<file path="config.mk">
export PLATFORM = asap7
export DESIGN_NAME = fp_mul_pipe
export DESIGN_NICKNAME = d
export VERILOG_FILES = /design/src/rtl/fp_mul_pipe.sv
export SDC_FILE = /design/constraint.sdc
export NUM_CORES = 2
export LEC_CHECK = 0
export ABC_AREA = 1
export BUFFER_PORTS_ARGS = -buffer_cell BUFx2_ASAP7_75t_R
export CORE_MARGIN = 1.5
export CORE_UTILIZATION = 39
export CORNER = BC
export CTS_CLUSTER_DIAMETER = 20
export DETAILED_ROUTE_END_ITERATION = 8
export MAX_ROUTING_LAYER = M5
export SLEW_MARGIN = 20
export SYNTH_ARGS = -nofsm -noshare
export SYNTH_HDL_FRONTEND = slang
export SYNTH_SLANG_ARGS = --single-unit
</file>
<file path="constraint.sdc">
# times in ps, capacitances in fF
create_clock -name clk -period 1520 [get_ports clk]
set_clock_uncertainty 15 [all_clocks]
set_input_delay 304 -clock clk [delete_from_list [all_inputs] [get_ports clk]]
set_output_delay 304 -clock clk [all_outputs]
set_load 5 [all_outputs]
</file>
<file path="src/rtl/fp_mul_pipe.sv">
`default_nettype none
// ============================================================================
// Module   : fp_mul_pipe
// Brief    : 3-stage pipelined floating-point multiplier with valid/ready
//            handshakes, flush-to-zero and five rounding modes.
// Revision : 1.0 - initial release
// ============================================================================
module fp_mul_pipe #(
    parameter int EXP_W = 8,
    parameter int FRC_W = 23
) (
    input  logic                 clk,
    input  logic                 rst_n,
    input  logic                 in_valid,
    output logic                 in_ready,
    input  logic [EXP_W+FRC_W:0] fp_X,
    input  logic [EXP_W+FRC_W:0] fp_Y,
    input  logic [2:0]           r_mode,
    output logic                 out_valid,
    input  logic                 out_ready,
    output logic [EXP_W+FRC_W:0] fp_Z,
    output logic                 ovrf,
    output logic                 udrf,
    output logic                 zer,
    output logic                 inf,
    output logic                 nan
);
    localparam int c_PW = 2*FRC_W + 2;
    localparam int c_EW = EXP_W + 2;
    localparam logic [c_EW-1:0] c_BIAS = c_EW'((1 << (EXP_W-1)) - 1);
    localparam logic [c_EW-1:0] c_ONE  = c_EW'(1);
    localparam logic [c_EW-1:0] c_EMAX = c_EW'((1 << EXP_W) - 1);
    localparam logic [2:0] c_RTZ = 3'b001;
    localparam logic [2:0] c_RDN = 3'b010;
    localparam logic [2:0] c_RUP = 3'b011;
    localparam logic [2:0] c_RMM = 3'b100;

    // Stall chain: each stage may load when empty or when its successor moves.
    logic r_v1, r_v2, r_v3;
    logic w_en1, w_en2, w_en3;
    assign w_en3    = !r_v3 || out_ready;
    assign w_en2    = !r_v2 || w_en3;
    assign w_en1    = !r_v1 || w_en2;
    assign in_ready = w_en1;

    // ---------------- S1: unpack / multiply ----------------
    logic [EXP_W-1:0] w_ex, w_ey;
    logic [FRC_W-1:0] w_fx, w_fy;
    logic             w_zx, w_zy, w_ix, w_iy, w_nx, w_ny;
    logic [c_PW-1:0]  w_mx, w_my, w_prod;
    logic [c_EW-1:0]  w_esum;

    assign w_ex   = fp_X[FRC_W +: EXP_W];
    assign w_ey   = fp_Y[FRC_W +: EXP_W];
    assign w_fx   = fp_X[FRC_W-1:0];
    assign w_fy   = fp_Y[FRC_W-1:0];
    assign w_zx   = (w_ex == '0);
    assign w_zy   = (w_ey == '0);
    assign w_ix   = (w_ex == '1) && (w_fx == '0);
    assign w_iy   = (w_ey == '1) && (w_fy == '0);
    assign w_nx   = (w_ex == '1) && (w_fx != '0);
    assign w_ny   = (w_ey == '1) && (w_fy != '0);
    assign w_mx   = {{(FRC_W+1){1'b0}}, 1'b1, w_fx};
    assign w_my   = {{(FRC_W+1){1'b0}}, 1'b1, w_fy};
    assign w_prod = w_mx * w_my;
    assign w_esum = {2'b00, w_ex} + {2'b00, w_ey} - c_BIAS;

    logic            r_s1_sign, r_s1_nan, r_s1_inf, r_s1_zero;
    logic [2:0]      r_s1_mode;
    logic [c_PW-1:0] r_s1_prod;
    logic [c_EW-1:0] r_s1_esum;

    always_ff @(posedge clk or negedge rst_n) begin
        if (!rst_n) begin
            r_v1      <= 1'b0;
            r_s1_sign <= 1'b0;
            r_s1_nan  <= 1'b0;
            r_s1_inf  <= 1'b0;
            r_s1_zero <= 1'b0;
            r_s1_mode <= '0;
            r_s1_prod <= '0;
            r_s1_esum <= '0;
        end else if (w_en1) begin
            r_v1      <= in_valid;
            r_s1_sign <= fp_X[EXP_W+FRC_W] ^ fp_Y[EXP_W+FRC_W];
            r_s1_nan  <= w_nx || w_ny || (w_ix && w_zy) || (w_iy && w_zx);
            r_s1_inf  <= w_ix || w_iy;
            r_s1_zero <= w_zx || w_zy;
            r_s1_mode <= r_mode;
            r_s1_prod <= w_prod;
            r_s1_esum <= w_esum;
        end
    end

    // ---------------- S2: normalise / round ----------------
    logic [FRC_W:0]   w_sig;
    logic             w_g, w_st, w_inc;
    logic [FRC_W+1:0] w_rnd;
    logic [c_EW-1:0]  w_exp_n, w_exp_r;
    logic [FRC_W-1:0] w_frac_r;

    always_comb begin
        w_sig   = '0;
        w_g     = 1'b0;
        w_st    = 1'b0;
        w_exp_n = r_s1_esum;
        if (r_s1_prod[c_PW-1]) begin
            w_sig   = r_s1_prod[c_PW-1 -: FRC_W+1];
            w_g     = r_s1_prod[FRC_W];
            w_st    = |r_s1_prod[FRC_W-1:0];
            w_exp_n = r_s1_esum + c_ONE;
        end else begin
            w_sig   = r_s1_prod[c_PW-2 -: FRC_W+1];
            w_g     = r_s1_prod[FRC_W-1];
            w_st    = |r_s1_prod[FRC_W-2:0];
        end

        w_inc = 1'b0;
        case (r_s1_mode)
            c_RTZ:   w_inc = 1'b0;
            c_RDN:   w_inc = r_s1_sign && (w_g || w_st);
            c_RUP:   w_inc = !r_s1_sign && (w_g || w_st);
            c_RMM:   w_inc = w_g;
            default: w_inc = w_g && (w_st || w_sig[0]);
        endcase

        w_rnd = {1'b0, w_sig} + {{(FRC_W+1){1'b0}}, w_inc};
        // Carry out of the rounding add means the significand became 10.000...
        if (w_rnd[FRC_W+1]) begin
            w_exp_r  = w_exp_n + c_ONE;
            w_frac_r = '0;
        end else begin
            w_exp_r  = w_exp_n;
            w_frac_r = w_rnd[FRC_W-1:0];
        end
    end

    logic             r_s2_sign, r_s2_nan, r_s2_inf, r_s2_zero;
    logic [2:0]       r_s2_mode;
    logic [c_EW-1:0]  r_s2_exp;
    logic [FRC_W-1:0] r_s2_frac;

    always_ff @(posedge clk or negedge rst_n) begin
        if (!rst_n) begin
            r_v2      <= 1'b0;
            r_s2_sign <= 1'b0;
            r_s2_nan  <= 1'b0;
            r_s2_inf  <= 1'b0;
            r_s2_zero <= 1'b0;
            r_s2_mode <= '0;
            r_s2_exp  <= '0;
            r_s2_frac <= '0;
        end else if (w_en2) begin
            r_v2      <= r_v1;
            r_s2_sign <= r_s1_sign;
            r_s2_nan  <= r_s1_nan;
            r_s2_inf  <= r_s1_inf;
            r_s2_zero <= r_s1_zero;
            r_s2_mode <= r_s1_mode;
            r_s2_exp  <= w_exp_r;
            r_s2_frac <= w_frac_r;
        end
    end

    // ---------------- S3: exceptions / pack ----------------
    logic [EXP_W+FRC_W:0] w_z;
    logic                 w_ovrf, w_udrf, w_zer, w_inf, w_nan;
    logic                 w_uf, w_of, w_to_inf;

    assign w_uf     = r_s2_exp[c_EW-1] || (r_s2_exp == '0);
    assign w_of     = !r_s2_exp[c_EW-1] && (r_s2_exp >= c_EMAX);
    assign w_to_inf = !((r_s2_mode == c_RTZ) ||
                        (r_s2_mode == c_RDN && !r_s2_sign) ||
                        (r_s2_mode == c_RUP && r_s2_sign));

    always_comb begin
        w_z    = '0;
        w_ovrf = 1'b0;
        w_udrf = 1'b0;
        w_zer  = 1'b0;
        w_inf  = 1'b0;
        w_nan  = 1'b0;
        if (r_s2_nan) begin
            w_z   = {1'b0, {EXP_W{1'b1}}, 1'b1, {(FRC_W-1){1'b0}}};
            w_nan = 1'b1;
        end else if (r_s2_inf) begin
            w_z   = {r_s2_sign, {EXP_W{1'b1}}, {FRC_W{1'b0}}};
            w_inf = 1'b1;
        end else if (r_s2_zero) begin
            w_z   = {r_s2_sign, {(EXP_W+FRC_W){1'b0}}};
            w_zer = 1'b1;
        end else if (w_uf) begin
            w_z    = {r_s2_sign, {(EXP_W+FRC_W){1'b0}}};
            w_udrf = 1'b1;
            w_zer  = 1'b1;
        end else if (w_of) begin
            w_ovrf = 1'b1;
            if (w_to_inf) begin
                w_z   = {r_s2_sign, {EXP_W{1'b1}}, {FRC_W{1'b0}}};
                w_inf = 1'b1;
            end else begin
                w_z = {r_s2_sign, {(EXP_W-1){1'b1}}, 1'b0, {FRC_W{1'b1}}};
            end
        end else begin
            w_z = {r_s2_sign, r_s2_exp[EXP_W-1:0], r_s2_frac};
        end
    end

    logic [EXP_W+FRC_W:0] r_z;
    logic [4:0]           r_flags;

    // A bubble entering the output register clears it so idle outputs read 0.
    always_ff @(posedge clk or negedge rst_n) begin
        if (!rst_n) begin
            r_v3    <= 1'b0;
            r_z     <= '0;
            r_flags <= '0;
        end else if (w_en3) begin
            r_v3 <= r_v2;
            if (r_v2) begin
                r_z     <= w_z;
                r_flags <= {w_ovrf, w_udrf, w_zer, w_inf, w_nan};
            end else begin
                r_z     <= '0;
                r_flags <= '0;
            end
        end
    end

    assign out_valid = r_v3;
    assign fp_Z      = r_z;
    assign ovrf      = r_flags[4];
    assign udrf      = r_flags[3];
    assign zer       = r_flags[2];
    assign inf       = r_flags[1];
    assign nan       = r_flags[0];

endmodule
`default_nettype wire

</file>
<file path="asap7_excerpts/config.mk">
# Some lines of asap7/config.mk
# A value set with ?= is a default, which the design's own settings replace.
export DONT_USE_CELLS          = *x1p*_ASAP7* *xp*_ASAP7*
export DONT_USE_CELLS          += SDF* ICG*
export PLACE_DENSITY ?= 0.60
export MIN_ROUTING_LAYER       ?= M2
export MIN_CLK_ROUTING_LAYER   ?= M4
export MAX_ROUTING_LAYER       ?= M7
</file>
<file path="asap7_excerpts/tech.lef">
# Some lines of asap7/lef/asap7_tech_1x_201209.lef
LAYER M2
  TYPE ROUTING ;
  DIRECTION HORIZONTAL ;
  WIDTH 0.018 ;
  PITCH 0.045 0.036 ;
END M2
LAYER M3
  TYPE ROUTING ;
  DIRECTION VERTICAL ;
  PITCH 0.036 ;
  WIDTH 0.018 ;
END M3
LAYER M4
  TYPE ROUTING ;
  DIRECTION HORIZONTAL ;
  PITCH 0.048 ;
  WIDTH 0.024 ;
END M4
LAYER M5
  TYPE ROUTING ;
  DIRECTION VERTICAL ;
  PITCH 0.048 ;
  WIDTH 0.024 ;
END M5
LAYER M6
  TYPE ROUTING ;
  DIRECTION HORIZONTAL ;
  PITCH 0.064 ;
  WIDTH 0.032 ;
END M6
LAYER M7
  TYPE ROUTING ;
  DIRECTION VERTICAL ;
  PITCH 0.064 ;
  WIDTH 0.032 ;
  TYPE ROUTING ;
  DIRECTION VERTICAL ;
END M7
# Some lines of asap7/lef/asap7sc7p5t_28_R_1x_220121a.lef
SITE asap7sc7p5t
  CLASS CORE ;
  SIZE 0.054 BY 0.270 ;
END asap7sc7p5t
</file>
<file path="asap7_excerpts/setRC.tcl">
# Some lines of asap7/setRC.tcl
# kohm/um and fF/um, for estimates until the routed wires are extracted.
set_layer_rc -layer M2 -resistance 4.62311E-02 -capacitance 1.84542E-01
set_layer_rc -layer M3 -resistance 3.63251E-02 -capacitance 1.53955E-01
set_layer_rc -layer M4 -resistance 2.03083E-02 -capacitance 1.89434E-01
set_layer_rc -layer M5 -resistance 1.93005E-02 -capacitance 1.71593E-01
set_layer_rc -layer M6 -resistance 1.18619E-02 -capacitance 1.76146E-01
set_layer_rc -layer M7 -resistance 1.25311E-02 -capacitance 1.47030E-01
set_wire_rc -signal -resistance 3.23151E-02 -capacitance 1.73323E-01
set_wire_rc -clock -resistance 5.13971E-02 -capacitance 1.44549E-01
</file>
<file path="asap7_excerpts/cells.lib">
/* Parts of the Liberty data used for synthesis and timing (excerpt, values as in the source).
   Cells: for some kinds of gate, the type with the most total area after synthesis. Some cells of
   the worst setup path after synthesis are included. Some of that path's arcs have their delay
   table, in full. All files have the units and conditions of the first. Everything else is left
   out. */
/* asap7/lib/NLDM/asap7sc7p5t_INVBUF_RVT_FF_nldm_220122.lib.gz */
library (asap7sc7p5t_INVBUF_RVT_FF_nldm_211120) {
  delay_model : table_lookup;
  capacitive_load_unit (1,ff);
  leakage_power_unit : "1pW";
  time_unit : "1ps";
  voltage_unit : "1V";
  nom_temperature : 0;
  nom_voltage : 0.77;
  operating_conditions (PVT_0P77V_0C) {
    process : 1;
    temperature : 0;
    voltage : 0.77;
  }
  lu_table_template (delay_template_7x7_x1) {
    variable_1 : input_net_transition;
    variable_2 : total_output_net_capacitance;
  }
  cell (INVx1_ASAP7_75t_R) {
    area : 0.04374;
    leakage_power () {
      value : 32.6162;
    }
    pin (Y) {
      direction : output;
      function : "!A";
      timing () {
        related_pin : "A";
        timing_sense : negative_unate;
        timing_type : combinational;
        cell_fall (delay_template_7x7_x1) {
          index_1 ("5, 10, 20, 40, 80, 160, 320");
          index_2 ("0.72, 1.44, 2.88, 5.76, 11.52, 23.04, 46.08");
          values ( \
            "4.69356, 6.37879, 9.72935, 16.3992, 29.7051, 56.2699, 109.458", \
            "5.91043, 7.93671, 11.3697, 17.9746, 31.2557, 57.8164, 110.967", \
            "7.4414, 10.1602, 14.3589, 21.2492, 34.4354, 61.0358, 114.182", \
            "9.35102, 13.0167, 18.6943, 27.2499, 40.9069, 67.4718, 120.526", \
            "11.6061, 16.525, 24.021, 35.6269, 53.035, 80.1167, 133.667", \
            "14.0438, 20.6049, 30.6629, 45.8437, 69.4384, 104.651, 159.314", \
            "15.9662, 24.7547, 38.2493, 58.9832, 90.5531, 137.12, 207.424" \
          );
        }
      }
    }
    pin (A) {
      direction : input;
      capacitance : 0.683716;
    }
  }
}
/* asap7/lib/NLDM/asap7sc7p5t_SIMPLE_RVT_FF_nldm_211120.lib.gz */
library (asap7sc7p5t_SIMPLE_RVT_FF_nldm_250407) {
  lu_table_template (delay_template_7x7) {
    variable_1 : input_net_transition;
    variable_2 : total_output_net_capacitance;
  }
  cell (AND2x2_ASAP7_75t_R) {
    area : 0.08748;
    cell_leakage_power : 91.3895;
    leakage_power () {
      value : 91.3895;
    }
    pin (Y) {
      direction : output;
      function : "(A * B)";
    }
    pin (A) {
      direction : input;
      capacitance : 0.565527;
    }
    pin (B) {
      direction : input;
      capacitance : 0.577011;
    }
  }
  cell (FAx1_ASAP7_75t_R) {
    area : 0.20412;
    cell_leakage_power : 145.43;
    leakage_power () {
      value : 145.43;
    }
    pin (CON) {
      direction : output;
      function : "(!A * !B) + (!A * !CI) + (!B * !CI)";
    }
    pin (SN) {
      direction : output;
      function : "(A * B * !CI) + (A * !B * CI) + (!A * B * CI) + (!A * !B * !CI)";
      timing () {
        related_pin : "B";
        timing_sense : non_unate;
        timing_type : combinational;
        cell_fall (delay_template_7x7) {
          index_1 ("5, 10, 20, 40, 80, 160, 320");
          index_2 ("0.72, 1.44, 2.88, 5.76, 11.52, 23.04, 46.08");
          values ( \
            "26.0642, 35.2077, 53.072, 88.2657, 158.28, 298.339, 577.99", \
            "27.3898, 36.5802, 54.5155, 89.7752, 159.843, 299.853, 579.414", \
            "30.2927, 39.5261, 57.5141, 92.8292, 163.034, 303.031, 582.783", \
            "35.8554, 45.5019, 63.7409, 99.1487, 169.394, 309.532, 589.118", \
            "43.9678, 55.1111, 75.2914, 111.829, 182.271, 322.397, 602.209", \
            "55.5913, 68.6726, 92.3052, 133.974, 207.855, 348.594, 628.31", \
            "72.643, 88.2233, 116.248, 165.319, 250.596, 399.648, 681" \
          );
        }
      }
    }
    pin (A) {
      direction : input;
      capacitance : 2.04328;
    }
    pin (B) {
      direction : input;
      capacitance : 2.24198;
    }
    pin (CI) {
      direction : input;
      capacitance : 1.65129;
    }
  }
}
/* asap7/lib/NLDM/asap7sc7p5t_SEQ_RVT_FF_nldm_220123.lib */
library (asap7sc7p5t_SEQ_RVT_FF_nldm_220123) {
  cell (DFFASRHQNx1_ASAP7_75t_R) {
    area : 0.37908;
    leakage_power () {
      value : 190.671;
    }
    pin (QN) {
      direction : output;
      function : "IQN";
    }
    pin (CLK) {
      direction : input;
      capacitance : 0.503152;
    }
    pin (D) {
      direction : input;
      capacitance : 0.623429;
    }
    pin (RESETN) {
      direction : input;
      capacitance : 0.802909;
    }
    pin (SETN) {
      direction : input;
      capacitance : 1.16446;
    }
    ff (IQN,IQNN) {
      clear : "!SETN";
      clocked_on : "CLK";
      next_state : "!D";
      preset : "!RESETN";
    }
  }
}
</file>
# Word level (Yosys, flattened, before mapping)
# Cells that the tools add are included.
[word_totals]
reg_bits = 145
input_bits = 71
[classes]
addsub = 5
n_mul = 1
bitwise = 1
n_eq_ne = 9
magnitude_cmp = 1
muxes = 34
n_reduce_logical = 40
[op_table]
columns = ["cell", "count"]
rows = [
  ["31-bit two-way mux", 4],
  ["32-bit two-way mux", 2],
  ["24-bit by 24-bit multiplier with 48-bit output", 1],
  ["24-bit two-way mux", 2],
  ["23-bit zero test", 2],
  ["23-bit nonzero test", 2],
  ["24-bit by 1-bit adder with 25-bit output", 1],
  ["23-bit two-way mux", 1],
  ["23-bit OR reduction", 1],
  ["22-bit OR reduction", 1],
  ["1-bit two-way mux", 21],
  ["10-bit by 1-bit adder with 10-bit output (second input constant)", 2],
  ["10-bit two-way mux", 2],
  ["8-bit equality test (second input constant)", 2],
  ["8-bit zero test", 2],
  ["1-bit logical OR", 13],
  ["3-bit by 2-bit equality test with 1-bit output (second input constant)", 4],
  ["1-bit logical AND", 12],
  ["10-bit by 8-bit >= comparator with 1-bit output (second input constant)", 1],
  ["10-bit zero test", 1],
  ["9-bit by 7-bit subtractor with 10-bit output (second input constant)", 1],
  ["8-bit by 8-bit adder with 9-bit output", 1],
  ["3-bit by 1-bit equality test with 1-bit output (second input constant)", 2],
  ["1-bit zero test", 6],
  ["other kinds (4)", 4],
]

# Depth between registers and ports, before layout
[depth]
ltp_word = 11
ltp_mapped = 30
depth_no_buf = 29

# Least setup slack after synthesis
# OpenSTA, ideal clock, no wires.
[synth_path]
kind = "in2reg"
from = "input fp_X[22]"
to = "register r_s1_prod[43]"
arrival_time_ps = 911.5
path_buffers = 3
path_slack_ps = 578.8
path_stages = 26
cell_sequence = "BUFx6f BUFx2 BUFx2 AND2x2 FAx1 FAx1 INVx1 FAx1 FAx1 INVx1 FAx1 INVx1 FAx1 INVx1 FAx1 XOR2x2 AND2x2 AND2x2 AOI221x1 OAI21x1 AOI21x1 INVx1 AO21x1 AO21x1 XOR2x2 AO21x1"
[synth_between]
elab_chain_len = 1
[synth_lines]
columns = ["item", "line_no", "text"]
rows = [
  ["start: declaration", "16", "input logic [EXP_W+FRC_W:0] fp_X,"],
  ["24-bit by 24-bit multiplier with 48-bit output", "65", "assign w_prod = w_mx * w_my;"],
  ["end signal: assignment", "90", "r_s1_prod <= w_prod;"],
  ["end: declaration", "70", "logic [c_PW-1:0] r_s1_prod;"],
]
# No other way between the ends.
# A chain may end at the register's enable or synchronous reset.

# Worst setup path after layout
[layout_path]
from = "input out_ready"
to = "output in_ready"
[layout_between]
elab_chain_len = 3
[layout_lines]
columns = ["item", "line_no", "text"]
rows = [
  ["start: declaration", "20", "input logic out_ready,"],
  ["1-bit logical OR", "41", "assign w_en3 = !r_v3 || out_ready;"],
  ["1-bit logical OR", "42", "assign w_en2 = !r_v2 || w_en3;"],
  ["1-bit logical OR", "43", "assign w_en1 = !r_v1 || w_en2;"],
  ["end: declaration", "15", "output logic in_ready,"],
]
# No other way between the ends.

# The excerpt's cells in the synthesized netlist
[synth_cells_by_type]
columns = ["lib_cell", "count", "area_um2"]
rows = [
  ["FAx1", 474, 96.753],
  ["DFFASRHQNx1", 145, 54.967],
  ["AND2x2", 593, 51.876],
  ["INVx1", 936, 40.941],
  ["types not in the excerpt (34)", 1255, 134.136],
  ["all cells", 3403, 378.672],
]

# Worst setup path after synthesis, arc by arc
# OpenSTA, ideal clock, no wires.
[synth_launch]
kind = "in2reg"
port_arrival_ps = 304.0
[synth_path_arcs]
columns = ["lib_cell", "pins", "edges", "input_slew_ps", "fanout", "output_load_fF", "cell_delay_ps", "out_arrival_ps"]
rows = [
  ["BUFx6f", "A->Y", "rise->rise", 0.0, 10, 9.47, 13.2, 317.2],
  ["BUFx2", "A->Y", "rise->rise", 12.8, 10, 7.93, 24.5, 341.7],
  ["BUFx2", "A->Y", "rise->rise", 26.4, 10, 6.31, 25.4, 367.1],
  ["AND2x2", "B->Y", "rise->rise", 21.9, 1, 2.24, 20.4, 387.5],
  ["FAx1", "B->SN", "rise->fall", 11.1, 1, 2.24, 46.9, 434.4],
  ["FAx1", "B->CON", "fall->rise", 38.5, 2, 1.76, 30.4, 464.8],
  ["FAx1", "CON->SN", "rise->fall", 40.1, 1, 0.68, 13.6, 478.4],
  ["INVx1", "A->Y", "fall->rise", 23.7, 1, 1.65, 13.0, 491.4],
  ["FAx1", "CI->SN", "rise->fall", 15.9, 1, 2.04, 46.1, 537.5],
  ["FAx1", "A->CON", "fall->rise", 41.2, 2, 2.07, 29.7, 567.2],
  ["FAx1", "CON->SN", "rise->fall", 42.7, 1, 0.68, 13.9, 581.1],
  ["INVx1", "A->Y", "fall->rise", 26.1, 1, 1.65, 13.4, 594.5],
  ["[4 not listed]", "n/a", "n/a", "n/a", "n/a", "n/a", "n/a", "n/a"],
  ["FAx1", "A->SN", "rise->fall", 17.1, 2, 2.18, 48.2, 728.3],
  ["XOR2x2", "B->Y", "fall->fall", 38.4, 4, 2.80, 28.4, 756.6],
  ["AND2x2", "A->Y", "fall->fall", 12.7, 3, 2.11, 18.4, 775.0],
  ["AND2x2", "A->Y", "fall->fall", 8.9, 2, 2.02, 17.0, 792.1],
  ["AOI221x1", "B1->Y", "fall->rise", 8.7, 1, 1.38, 13.0, 805.0],
  ["OAI21x1", "B->Y", "rise->fall", 20.0, 2, 2.09, 13.3, 818.3],
  ["AOI21x1", "A2->Y", "fall->rise", 16.6, 3, 2.78, 15.7, 834.0],
  ["INVx1", "A->Y", "rise->fall", 22.4, 1, 0.61, 7.2, 841.3],
  ["AO21x1", "A1->Y", "fall->fall", 8.5, 2, 1.61, 17.9, 859.2],
  ["AO21x1", "A1->Y", "fall->fall", 11.3, 1, 1.00, 17.0, 876.2],
  ["XOR2x2", "A->Y", "fall->rise", 8.5, 1, 0.62, 23.0, 899.2],
  ["AO21x1", "A1->Y", "rise->rise", 6.7, 1, 0.62, 12.3, 911.5],
]
[synth_capture]
arrival_time_ps = 911.5
t_required_ps = 1490.2
path_slack_ps = 578.8

==> results.json <==
{
  "status": "completed",
  "first_global_vias": 23600,
  "rsz0062_at_grt": "no",
  "pre_cts_ws_ps": 547,
  "gp_congestion": 0.625,
  "cts.sinks": 145,
  "mappedNetlistArea_sq_um": 379,
  "fin_crit_sh_pct": 62.4,
  "worstPathCellList": "BUFx2, NOR2x1, AND2x2, INVx1, NOR2x1, BUFx3, INVx2, BUFx2",
  "synth_area_leaders": "FAx1, DFFASRHQNx1, AND2x2",
  "reg2reg_to": "r_s1_prod[3]",
  "grt_pass1_wl_mm": 12.3,
  "io_buffers": 109,
  "min_path_cells": 1,
  "relSlewSlack_pct": 27.3,
  "yosysMostFrequentCell": "INVx1",
  "cts_tree": "built",
  "setup_viol": 0,
  "synth_cell_types": 38,
  "final_hold_viol_count": 0,
  "clk_pin_slew_worst_paths_ps": 12,
  "wirelength_mm": 7.55,
  "gr-usage-all-layers_pct": 10.5,
  "min_to": "r_v2",
  "crit_path_start_kind": "input pin",
  "firstDrtPassIters": 4,
  "synthDominantCellAreaShare_pct": 25.6,
  "core.rowCount": 114,
  "syn2layout_area_growth_pct": 5.21,
  "maxCapViolations": 0,
  "pin_count": 110,
  "wire_per_inst_um": 1.97,
  "register_area_sq_um": 55.0,
  "endpoint_kind": "primary output",
  "ys_seq_elements": 145,
  "ff2ff_setup_slack_ps": 1048,
  "slew_violations": 0,
  "critical_path_class": "input pin to primary output",
  "rr_startpoint": "out_valid",
  "post-cts-setup-buffer-count": 0,
  "setup_tns_ps": 0,
  "cts_made_buffers": 17,
  "root_buffer": "BUFx8",
  "postCtsHoldBufs": 0,
  "async_flop_share_pct": 100,
  "fin_crit_ps": 949,
  "die_height_um": 34.2,
  "required_ps": 1201,
  "nFillCells": 5162,
  "drive_above_1_share_pct": 28.7,
  "clk_latency_ps": 62,
  "cp_max_fo": 53,
  "die_area_sq_um": 1170,
  "ant_nets": 0,
  "grt_max_degree": 85,
  "clockBufferDepth": 2,
  "coreArea_sq_um": 957,
  "syn_area_per_cell_sq_um": 0.111,
  "cpPeakStageDelay_ps": 61,
  "die_w_um": 34.2,
  "synth_common_cells": "INVx1, AND2x2, FAx1",
  "drt_iter0_markers": 629,
  "worst_slew_pin_slew_ps": 233,
  "diodes": 0,
  "hp-start": "r_v1",
  "initial_core_util_pct": 39.6,
  "multi_input_area_sq_um": 272,
  "overflow": 0,
  "dp_hpwl_mm": 5.97,
  "synth_cells": 3403,
  "arrival_ps": 630,
  "cts_resized": 0,
  "viasPerCell": 6.45,
  "r2r_cells": 9,
  "ys.flop_type": "DFFASRHQNx1",
  "yosysWarnings": 1,
  "cpMaxStageDelayCell": "INVx2",
  "vias": 24700,
  "cts_max_level": 4,
  "route.detailed.drc": 0,
  "max_freq_ghz": 1.05,
  "layout_setup_ws_ps": 571,
  "finalNetCount": 4075,
  "hold_class": "flop to flop",
  "synth_top_cell_by_area": "FAx1",
  "ys_seq_area_share_pct": 14.5
}
[area by class of cell]
cell class,instances,area share (%)
Clock buffer,21,1.51
Clock inverter,11,0.436
Inverter,937,10.3
Multi-Input combinational cell,2170,68.2
Sequential cell,145,13.8
Tap cell,286,2.09
Tie cell,145,1.59
Timing Repair Buffer,114,2.11
[how the worst max path moves through the flow]
stage / startpoint / end / slack (ps) / cells after the start
CTS: out_ready / in_ready / 572 / 8
global route: out_ready / in_ready / 553 / 8
floorplan: fp_X[22] / r_s1_prod[43] / 579 / 26
finish: out_ready / in_ready / 571 / 8
global placement: fp_X[22] / r_s1_prod[43] / 550 / 24
detailed placement: fp_X[22] / r_s1_prod[43] / 547 / 24
[layer usage]
layer  up-vias  track usage, %  wire [um]
M1        8965               -          -
M2       14400            20.7       3080
M3        1177            16.3       3730
M4         107            1.13        583
M5           0            1.16        150
M6           0               -          0
M7           -               -          0
[sequential cells by signal, summed over array words and instances, names as in the netlist, 3 cells and up]
register   cells
r_s1_esum     10
r_flags        5
r_s2_frac     23
r_s2_mode      3
r_s1_mode      3
fp_Z          32
r_s2_exp      10
r_s1_prod     48
[critical path: cells and delay by family]
kind	cells	cell delay [ps]
AND/OR/NAND/NOR	3	122
buffers and inverters	5	174
[kinds of logic (layout without fill, tap and decap cells)]
kind of cell | Yosys count | in the layout | synth area share [%]
AOI/OAI and AO/OA | 375 | 375 | 10.3
and+or+nand+nor | 1080 | 1080 | 25.7
other | 1 | 145 | 0.0116
adders and majority gates | 479 | 479 | 25.7
buffers and inverters | 1087 | 1083 | 13.8
DFF | 145 | 145 | 14.5
xor gates and xnor gates | 236 | 236 | 10.0
[per-stage QoR]
step	hold slack, ps	cell area (sq um)	utilization (%)	instances
floorplan	22.8	385	-	3547
global placement	24.6	391	40.8	3797
detailed placement	24.9	391	40.8	3797
CTS	23.2	398	41.6	3829
global route	25.7	398	41.6	3829
finish	24.0	398	41.6	3829
[placed cells by master (no fill, tap or decap), types with 6 or more instances in the layout]
cell / synthesis / routed
BUFx16f: 0 / 16
TIEHIx1: 1 / 145
OR4x1: 13 / 13
NAND2x1: 188 / 188
NOR3x1: 16 / 16
FAx1: 474 / 474
BUFx3: 1 / 6
AO21x1: 191 / 191
AOI21x1: 41 / 41
INVx1: 936 / 935
BUFx2: 147 / 109
OA21x2: 29 / 29
OR5x1: 8 / 8
XOR2x2: 198 / 198
AND2x2: 593 / 593
XNOR2x2: 35 / 35
AO221x1: 14 / 14
AO32x1: 37 / 37
NAND3x1: 11 / 11
OAI21x1: 40 / 40
AND4x1: 6 / 6
DFFASRHQNx1: 145 / 145
AND3x1: 60 / 60
NOR2x1: 171 / 171
OAI22x1: 8 / 8
Power is left out: the tool's default activity adds up to more than one toggle a clock period on the data nets, which glitch-free logic cannot reach.
